$ cat config.mk
export PLATFORM = ihp-sg13g2
export DESIGN_NAME = pc_seq
export DESIGN_NICKNAME = d
export VERILOG_FILES = /design/src/rtl/pc_pkg.sv /design/src/rtl/pc_ras.sv /design/src/rtl/pc_seq.sv
export SDC_FILE = /design/constraint.sdc
export NUM_CORES = 1
export LEC_CHECK = 0
export BUFFER_PORTS_ARGS = -buffer_cell sg13g2_buf_1
export CELL_PAD_IN_SITES_DETAIL_PLACEMENT = 2
export CELL_PAD_IN_SITES_GLOBAL_PLACEMENT = 2
export CORE_MARGIN = 22
export CORE_UTILIZATION = 36
export DETAILED_ROUTE_END_ITERATION = 10
export HOLD_SLACK_MARGIN = 0.15
export PLACE_DENSITY = 0.72
export SETUP_SLACK_MARGIN = 0.5
export SYNTH_ARGS = -nofsm -noshare
export SYNTH_HDL_FRONTEND = slang
export SYNTH_SLANG_ARGS = --single-unit
$ cat constraint.sdc
create_clock -name clk -period 1.8 [get_ports clk]
set_input_delay 0.36 -clock clk [delete_from_list [all_inputs] [get_ports clk]]
set_output_delay 0.36 -clock clk [all_outputs]
set_load 0.02 [all_outputs]
$ cat src/rtl/pc_pkg.sv
// Program-counter operation encoding, shared between decode and the PC sequencer.
package pc_pkg;

  // Codes 5..7 are reserved; the sequencer treats them as PC_INC.
  typedef enum logic [2:0] {
    PC_INC    = 3'd0,
    PC_JUMP   = 3'd1,
    PC_BRANCH = 3'd2,
    PC_CALL   = 3'd3,
    PC_RET    = 3'd4
  } pc_op_e;

endpackage

$ cat src/rtl/pc_ras.sv
// Return-address stack for the PC sequencer.
// Ports:
//   clk, reset  rising-edge clock, asynchronous active-high reset (clears sp only)
//   push, pop   push din / pop the top entry (never both in one cycle)
//   din         return address to push
//   dout        current top entry (undefined while empty)
//   empty, full stack pointer at 0 / at STACK_DEPTH
module pc_ras #(
  parameter int unsigned WIDTH       = 8,
  parameter int unsigned STACK_DEPTH = 4
) (
  input  logic             clk,
  input  logic             reset,
  input  logic             push,
  input  logic             pop,
  input  logic [WIDTH-1:0] din,
  output logic [WIDTH-1:0] dout,
  output logic             empty,
  output logic             full
);

  localparam int unsigned SpW   = $clog2(STACK_DEPTH + 1);
  localparam int unsigned AddrW = (STACK_DEPTH > 1) ? $clog2(STACK_DEPTH) : 1;

  logic [SpW-1:0]   sp_q, sp_d;
  logic [AddrW-1:0] wr_idx, top_idx;
  logic             do_push, do_pop;
  logic [WIDTH-1:0] mem_q [2**AddrW];

  assign empty   = (sp_q == '0);
  assign full    = (sp_q == SpW'(STACK_DEPTH));
  // Guard locally as well so sp can never wrap even if a caller misbehaves.
  assign do_push = push && !full;
  assign do_pop  = pop && !empty;
  assign wr_idx  = AddrW'(sp_q);
  assign top_idx = AddrW'(sp_q - SpW'(1));
  assign dout    = mem_q[top_idx];

  always_comb begin
    sp_d = sp_q;
    if (do_push) begin
      sp_d = sp_q + SpW'(1);
    end else if (do_pop) begin
      sp_d = sp_q - SpW'(1);
    end
  end

  always_ff @(posedge clk or posedge reset) begin
    if (reset) begin
      sp_q <= '0;
    end else begin
      sp_q <= sp_d;
    end
  end

  // Entry storage is not reset; contents above sp are don't-care.
  always_ff @(posedge clk) begin
    if (do_push) begin
      mem_q[wr_idx] <= din;
    end
  end

endmodule

$ cat src/rtl/pc_seq.sv
// Parametrised program counter with stall, jump, relative branch and call/return.
// Ports:
//   clk, reset   rising-edge clock, asynchronous active-high reset
//   en           1 = apply op this cycle, 0 = hold all state
//   op           pc_op_e operation code (5..7 act as increment)
//   target       absolute destination for JUMP/CALL
//   offset       two's-complement displacement for BRANCH
//   PC           registered program counter (instruction-memory address)
//   stack_empty  return-address stack holds no entries
//   stack_full   return-address stack holds STACK_DEPTH entries
//   fault        one-cycle pulse after CALL on full or RET on empty
module pc_seq
  import pc_pkg::*;
#(
  parameter int unsigned      WIDTH       = 8,
  parameter int unsigned      STACK_DEPTH = 4,
  parameter logic [WIDTH-1:0] RESET_VEC   = '0
) (
  input  logic             clk,
  input  logic             reset,
  input  logic             en,
  input  logic [2:0]       op,
  input  logic [WIDTH-1:0] target,
  input  logic [WIDTH-1:0] offset,
  output logic [WIDTH-1:0] PC,
  output logic             stack_empty,
  output logic             stack_full,
  output logic             fault
);

  logic [WIDTH-1:0] pc_q, pc_d, pc_plus1, ras_top;
  logic             fault_q, fault_d;
  logic             push, pop, ras_empty, ras_full;

  assign pc_plus1 = pc_q + WIDTH'(1);

  always_comb begin
    pc_d    = pc_q;
    push    = 1'b0;
    pop     = 1'b0;
    fault_d = 1'b0;
    if (en) begin
      case (op)
        PC_JUMP:   pc_d = target;
        PC_BRANCH: pc_d = pc_q + offset;  // same width, so wraps modulo 2^WIDTH
        PC_CALL: begin
          if (ras_full) begin
            pc_d    = pc_plus1;
            fault_d = 1'b1;
          end else begin
            push = 1'b1;
            pc_d = target;
          end
        end
        PC_RET: begin
          if (ras_empty) begin
            pc_d    = pc_plus1;
            fault_d = 1'b1;
          end else begin
            pop  = 1'b1;
            pc_d = ras_top;
          end
        end
        default:   pc_d = pc_plus1;  // INC and reserved codes
      endcase
    end
  end

  always_ff @(posedge clk or posedge reset) begin
    if (reset) begin
      pc_q    <= RESET_VEC;
      fault_q <= 1'b0;
    end else begin
      pc_q    <= pc_d;
      fault_q <= fault_d;
    end
  end

  pc_ras #(
    .WIDTH      (WIDTH),
    .STACK_DEPTH(STACK_DEPTH)
  ) u_ras (
    .clk  (clk),
    .reset(reset),
    .push (push),
    .pop  (pop),
    .din  (pc_plus1),
    .dout (ras_top),
    .empty(ras_empty),
    .full (ras_full)
  );

  assign PC          = pc_q;
  assign stack_empty = ras_empty;
  assign stack_full  = ras_full;
  assign fault       = fault_q;

endmodule
Word level (Yosys, flattened, before mapping):

Memories as Yosys holds them, arrays and structs flattened.
Index checks and enable logic that the tools add are counted.

* eq/ne operators: 5
* multiplexer cells: 17
* add/sub/neg operators: 4
* reductions and logical operators: 6

Operators with widths (count)
* case mux 8 bit (4 select lines): 1
* 2-to-1 mux 8 bit: 2
* 2-to-1 mux 1 bit: 11
* adder 8 x 1 -> 8 bit (second input constant): 1
* adder 8 bit: 1
* equality test 3 x 2 -> 1 bit (second input constant): 2
* equality test 3 bit (second input constant): 2
* 2-to-1 mux 3 bit: 2
* adder 3 x 1 -> 3 bit (second input constant): 1
* equality test 3 x 1 -> 1 bit (second input constant): 1
* zero test 3 bit: 1
* subtractor 3 x 1 -> 3 bit (second input constant): 1
* logical AND 1 bit: 2
* zero test 1 bit: 2
* case mux 1 bit (2 select lines): 1
* nonzero test 2 bit: 1

* output and inout bits: 11
* memories kept: 1
* word-level logic and storage cells: 36
* input port bits: 22
* bits in writable memories: 32
* register bits after elaboration: 12

Memory list
* u_ras.mem_q: depth 4, width 8, read ports 1, clocked after memory_dff 0, write ports 1, RTL line pc_ras.sv:28 `logic [WIDTH-1:0] mem_q [2**AddrW];`

Depth between registers and ports, before layout:

Gate-level depths: netlist of the first run.

* word-level depth: 7
* depth in mapped cells: 7

Hierarchy:

A second synthesis of the first run with hierarchy kept.

* cell total of the unflattened synthesis: 279
* area total of the unflattened synthesis: 5045.5 um2

Modules (own cells, without submodules)
* pc_ras: sequential area each 1714.6 um2, area each 2964.7 um2, instances 1, cells each 108
* pc_seq: sequential area each 440.9 um2, area each 2080.7 um2, instances 1, cells each 171

Least setup slack after synthesis of the first run:

No wires, ideal clock.

* path type: flip-flop to flip-flop
* start: register pc_q[3] (netlist: PC[3])
* end: register pc_q[7] (netlist: PC[7])
* path slack: 0.418 ns
* library setup time: 0.139 ns
* required time: 1.661 ns
* period minus slack after synthesis: 1.382 ns
* cell stages (with the launch flop): 7
* path buffers: 0
* arrival time: 1.243 ns
* path through: dfrbpq_1 and4_2 nand4_1 xor2_1 o21ai_1 nor4_1 nor4_1

* longest elaborated chain between the ends: 3
* elaborated cells between the ends (all ways): 5
* those cells by class: add/sub (2); mux (3)

Ends and longest elaborated chain
* start, declared: RTL line pc_seq.sv:31 `logic [WIDTH-1:0] pc_q, pc_d, pc_plus1, ras_top;`
* start signal, assigned: RTL line pc_seq.sv:74 `pc_q <= pc_d;`
* adder 8 x 1 -> 8 bit: RTL line pc_seq.sv:35 `assign pc_plus1 = pc_q + WIDTH'(1);`
* 2-to-1 mux 8 bit, on equally long branches: RTL line pc_seq.sv:56, pc_seq.sv:47
* case mux 8 bit (4 select lines) (*): RTL line pc_seq.sv:43 `case (op)`

Every way passes the cells marked *; elsewhere a longest branch is shown, timed or not.
A chain may end at the register's enable or synchronous reset.

Worst setup path in the final report of the first run:

* start: register pc_q[0] (netlist: PC[0])
* end: register pc_q[5] (netlist: PC[5])

The elaborated chain is that of the path after synthesis.

==> flow_metrics.tcl, run 1 <==
set metrics [dict create \
    synth.avg_cell_area_sq_um 16.0 \
    ys.flop_type "dfrbpq_1" \
    synth_seq_cells 44 \
    yosys-top-cells-count "dfrbpq_1 (44), nor2_1 (42), a21oi_1 (36), o21ai_1 (23), nand2_1 (20)" \
    min_path_cells 2 \
    rows 31 \
    cts_root_buf "buf_4" \
    grt.overflow.total 0 \
    dp_hpwl_mm 9.49 \
    portBuffers 32 \
    synth_cells 313 \
    holdPathEnd "u_ras.mem_q[2][1]$_DFFE_PP_" \
    instances_no_fill 427 \
    comb_power_share_pct 39.0 \
    grt_pass1_wl_mm 19.1 \
    finClkSkew_ns 0.00472 \
    r2r_end "PC[5]$_DFFE_PP0P_" \
    tns_ns 0 \
    nets 444 \
    sw_frac_of_total_pct 31.8 \
    rsz0062_at_grt "true" \
    hold_class "reg -> reg" \
    die-width_um 162 \
    p_per_area_mw_per_mm2 718 \
    slew_headroom_pct 88.5 \
    dp_cells 386 \
    drv_fanout 0 \
    holdBufCountCts 0 \
    dpl-instance-area_sq_mm 0.00551 \
    crit_arrival_ns 1.45 \
    worstSetupPathType "reg -> reg" \
    power_frac_clock_pct 10.4 \
    max_freq_ghz 0.739 \
    crit_path_end_kind "register" \
    globalplace.congestion 0.459 \
    r2r-start "PC[0]$_DFFE_PP0P_" \
    first_pass_iters 4 \
    status "finished, final reports clean" \
    synth_area_leader_cell "dfrbpq_1" \
    viasPerCell 6.02 \
    cts_tree "built" \
    cts.sinks 44 \
    slew_violations 0 \
    drt-initial-drc-count 77 \
    drcViolationCount 0 \
    netlist_area_sq_mm 0.00502 \
    yosys_warnings 1 \
    intPower_mw 2.95 \
    reg2reg_depth 9 \
    tightestPinTransition_ns 0.288 \
    antenna_found_initial 0 \
    worst_hold_slack_ns 0.313 \
    hold_viol 0 \
    leakagePower_nw 494 \
    pin_count 33 \
    fill_cells 948 \
    start_util_pct 36.4 \
    syn_to_final_growth_pct 19.9 \
    finalPower_mw 4.33 \
    maxCapViolations 0 \
    grtUsageTotal_pct 6.43 \
    start_kind "register" \
    ys_seq_area_share_pct 42.9 \
    taps 0 \
    grt_max_degree 9 \
    grt_pass1_vias 2789 \
    setup_viol_count_final 0 \
    die_h_um 162 \
    post_drt_wl_per_cell_um 28.5 \
    finalCriticalPeriod_ns 1.35 \
    sequentialPowerShare_pct 50.6 \
    detail-route-antenna-nets 0 \
    drive_gt1_share_pct 12.9 \
    cts-htree-levels 3 \
    rrSetupSlack_ns 0.45 \
    synth_most_common_cell "dfrbpq_1" \
    routed-via-count 2572 \
    ir_worst_vdd_uv 7380 \
    power_switching_mw 1.38 \
    min_period_over_period_pct 75.1 \
    drt-total-wl_mm 12.2 \
    n_antenna_cell 0 \
    required_ns 1.90 \
    design_area_sq_mm 0.00602 \
    coreArea_sq_mm 0.0138 \
    yosysTopAreaCellShare_pct 42.9 \
    clkTransAtPathRegs_ns 0.05 \
    die_area_sq_mm 0.0263 \
    synthDistinctLibCells 33 \
    layout_setup_ws_ns 0.447 \
    clock_latency_ns 0.23 \
    dp_slack_ns 0.152 \
    final_util_pct 43.7 \
    cts_made_buffers 9 \
    cp_max_fo 5 \
    clockBufferDepth 2 \
    worstHoldStart "u_ras.mem_q[2][1]$_DFFE_PP_" \
    synthTopCellsByArea "dfrbpq_1 (43%), a21oi_1 (6.5%), mux4_1 (6.1%)" \
]
[worst max-delay path by stage]
stage	startpoint	end
5_1_grt	PC[0]$_DFFE_PP0P_	PC[5]$_DFFE_PP0P_
3_5_place_dp	offset[0]	PC[7]$_DFFE_PP0P_
2_1_floorplan	offset[0]	PC[7]$_DFFE_PP0P_
6_report	PC[0]$_DFFE_PP0P_	PC[5]$_DFFE_PP0P_
3_3_place_gp	op[1]	u_ras.mem_q[1][7]$_DFFE_PP_
4_1_cts	PC[1]$_DFFE_PP0P_	PC[7]$_DFFE_PP0P_
[worst max-delay path, stage by stage, from the launching register on]
cell      delay [ns]
dfrbpq_2        0.21
buf_8           0.08
a21o_1          0.13
a221oi_1        0.09
buf_2           0.11
buf_2           0.08
nor3_2          0.17
or2_1           0.13
a221oi_1        0.08
nor4_2          0.14
[power groups by stage]
stage	Combinational [mW]	Sequential [mW]	Clock [mW]
after floorplan	1.12	2.16	0
after global placement	1.46	2.19	0
after detailed placement	1.50	2.20	0
after CTS	1.62	2.20	0.475
after global routing	1.86	2.23	0.514
final	1.69	2.19	0.451
[layout make-up]
type                            instances  area [sq um]  area share, %
Inverter                               13          70.8           1.18
Multi-Input combinational cell        238          2690           44.6
Tie cell                               32           232           3.86
Sequential cell                        44          2160           35.9
Clock inverter                          4          21.8          0.362
Clock buffer                           12           152           2.53
Timing Repair Buffer                   84           693           11.5
[timing repair]
item | CTS | global route
cloned | 0 | 0
setup endpoints to repair | 28 | 34
setup buffers | 19 | 6
pin swaps | 12 | 10
resized for setup | 17 | 15
[metal layers]
metal / vias to the layer above / global-route usage, % / wire (um)
Metal3: 30 / 8.90 / 4810
Metal2: 1184 / 17.9 / 7190
Metal5: - / 0 / 0
Metal1: 1358 / - / -
Metal4: 0 / 0.0349 / 182
[cell usage in the layout, fill, tap and decap left out, types with 6 or more instances in the layout]
master / n
a22oi_1: 8
inv_1: 17
tiehi: 32
a21oi_1: 34
mux4_1: 8
a221oi_1: 12
nor3_1: 6
or2_1: 9
xnor2_1: 12
nand2_1: 20
xor2_1: 6
dfrbpq_1: 40
nand3_1: 7
buf_2: 20
a21o_1: 7
o21ai_1: 23
nor2_1: 39
buf_1: 63
and2_1: 6
buf_4: 11
[state kept, by name, indices dropped and copies added (netlist names)]
name / cells
u_ras.sp_q: 3
fault: 1
PC: 8
u_ras.mem_q: 32
[cell families (layout without fill, tap and decap cells)]
logic type	count (synthesis)	after routing	synth area share (%)
AO/OA/AOI/OAI	86	86	17.6
XOR/XNOR	18	18	5.20
buffers and inverters	30	113	5.10
flip-flops	44	44	42.9
multiplexers	13	13	7.88
other	1	32	0.145
AND/OR/NAND/NOR	121	121	21.1
Power figures use the tool's default switching activity.
==> run 2: changes to the inputs <==
Settings changed: CORE_UTILIZATION 36 to 35, PLACE_DENSITY 0.72 to 0.74.
Clock period 1.8 ns to 1.1 ns, I/O delays scaled along.
==> run 2 against run 1 <==
  * The run now ends with setup timing unresolved
  * Worst setup slack worse by 0.79 ns
  * Combinational power grew to 2.9 times the previous value
  * Global-route usage is 1.8 points higher
  * Clock-buffer cell count stayed put
  * Wire length is 58% higher
  * Cell count is 22% higher
  * Non-clock buffer count is 95 higher
  * Clock power is 75% higher
  * Fmax is 6.1% lower
  * Critical path depth is 1 lower
  * Clock skew is 0.0084 ns higher
==> flow_metrics.tcl, run 2 (same netlist as run 1, synthesis figures left out) <==
set metrics [dict create \
    globalplace.congestion 0.463 \
    grt_pass1_wl_mm 24.5 \
    final_util_pct 56.3 \
    grtUsageTotal_pct 8.28 \
    grt_use_metal4_pct 0.207 \
    slew_violations 0 \
    final_cell_mix "buf_1 (98), buf_8 (37), buf_2 (36)" \
    layout_setup_ws_ns -0.341 \
    path_buf_inv 2 \
    cts-htree-levels 3 \
    wl_metal2_mm 11.3 \
    syn_to_final_growth_pct 56.9 \
    comb_power_share_pct 52.1 \
    cp_cell_sequence "buf_2 -> a21o_1 -> a221oi_1 -> buf_2 -> o21ai_1 -> and3_1 -> nor4_1 -> nor4_2" \
    pin_count 33 \
    top_register "u_ras.mem_q" \
    coreArea_sq_mm 0.0140 \
    start_util_pct 35.8 \
    start_kind "register" \
    drive_gt1_share_pct 34.5 \
    slowest_stage "nor4_1" \
    rsz0062_at_grt "true" \
    drv_fanout 0 \
    detail-route-antenna-nets 0 \
    clkTransAtPathRegs_ns 0.05 \
    cts.sinks 44 \
    first_pass_iters 4 \
    cts_tree "built" \
    die_h_um 164 \
    route.metal4.wl_um 997 \
    grt-busiest-layer "Metal2" \
    n_antenna_cell 0 \
    power_switching_mw 3.23 \
    tightestPinTransition_ns 0.294 \
    worstSetupPathType "reg -> reg" \
    hold_viol 0 \
    dp_hpwl_mm 10.5 \
    maxCapViolations 0 \
    sw_frac_of_total_pct 34.3 \
    violations "setup timing" \
    antenna_found_initial 0 \
    final_common_cell "buf_1" \
    finClkSkew_ns 0.0131 \
    design_area_sq_mm 0.00788 \
    grt.overflow.total 0 \
    sequentialPowerShare_pct 39.5 \
    drcViolationCount 0 \
    min_period_over_period_pct 131 \
    nets 539 \
    routed-via-count 3405 \
    grt_max_degree 9 \
    cts_made_buffers 9 \
    holdBufCountCts 0 \
    grtUsagemetal3_pct 10.7 \
    setup_viol_count_final 36 \
    crit_top_cell "buf_2" \
    die_area_sq_mm 0.0268 \
    tns_ns -4.41 \
    portBuffers 32 \
    post_drt_wl_per_cell_um 36.8 \
    power_frac_clock_pct 8.4 \
    fill_cells 860 \
    cpPeakStageDelay_ns 0.22 \
    slew_headroom_pct 88.3 \
    cp_max_fo 4 \
    crit_path_end_kind "register" \
    worst_hold_slack_ns 0.295 \
    hold_class "in -> reg" \
    status "finished with violations" \
    rows 31 \
    cpLargestDelayFamily "simple AND/OR/NAND/NOR gates" \
    p_per_area_mw_per_mm2 1200 \
    use_metal2_pct 23.9 \
    crit_arrival_ns 1.56 \
    dpl-instance-area_sq_mm 0.00641 \
    viasPerCell 6.52 \
    cts_root_buf "buf_4" \
    max_freq_ghz 0.694 \
    dp_slack_ns -0.303 \
    drt-initial-drc-count 205 \
    leakagePower_nw 440 \
    grt_pass1_vias 3366 \
    die-width_um 164 \
    drt-total-wl_mm 19.2 \
    intPower_mw 6.19 \
    required_ns 1.22 \
    taps 0 \
    ir_worst_vdd_uv 15700 \
    wl_metal3_mm 6.89 \
    largest_reg_flops 32 \
    finalCriticalPeriod_ns 1.44 \
    clockBufferDepth 2 \
    clock_latency_ns 0.24 \
]
## run 2: layout make-up
class                      instances  area [sq um]  area share, %
clock inverter                     4          21.8          0.276
inverter                          13          72.6          0.921
tie                               32           232           2.95
multi-input combinational        238          2960           37.6
timing repair buffer             179          2260           28.7
clock buffer                      12           152           1.93
sequential                        44          2170           27.6
## run 2: worst min-delay path: stages
cell,delay (ns)
buf_1,0.08
buf_1,0.10
nand3b_1,0.06
a21oi_2,0.05
## run 2: metal layers
metal	up-vias	part of all wire [%]
Metal5	-	0
Metal3	133	36
Metal4	0	5.2
Metal1	1545	-
Metal2	1727	59
## run 2: final timing paths
check | cells after the start | startpoint | slack (ns) | to
worst max-delay path | 8 | PC[0]$_DFFE_PP0P_ | -0.34 | PC[7]$_DFFE_PP0P_
worst min-delay path | 4 | op[2] | 0.30 | fault$_DFF_PP0_
worst max register to register | 8 | PC[0]$_DFFE_PP0P_ | -0.34 | PC[7]$_DFFE_PP0P_
worst min register to register | 2 | u_ras.mem_q[3][6]$_DFFE_PP_ | 0.32 | u_ras.mem_q[3][6]$_DFFE_PP_
max in group asynchronous | 3 | reset | 0.48 | PC[4]$_DFFE_PP0P_
min in group asynchronous | 2 | reset | 0.38 | PC[0]$_DFFE_PP0P_
## run 2: stage by stage
step | cells | total power [mW]
after floorplan | 344 | 5.65
after global placement | 463 | 6.55
after detailed placement | 463 | 6.69
after CTS | 507 | 8.53
after global routing | 522 | 9.84
final | 522 | 9.42
## run 2: power groups by stage
| stage | Sequential (mW) | Clock (mW) | Combinational [mW] |
|---|---|---|---|
| 3_3_place_gp | 3.58 | 0 | 2.97 |
| 4_1_cts | 3.62 | 0.767 | 4.14 |
| 6_report | 3.72 | 0.789 | 4.91 |
| 5_1_grt | 3.77 | 0.875 | 5.20 |
| 2_1_floorplan | 3.57 | 0 | 2.07 |
| 3_5_place_dp | 3.61 | 0 | 3.09 |
## run 2: what timing repair did
item | in CTS | in global routing
pin swaps | 28 | 21
gates resized for setup | 109 | 32
endpoints found under the setup margin | 55 | 55
setup buffers | 28 | 15
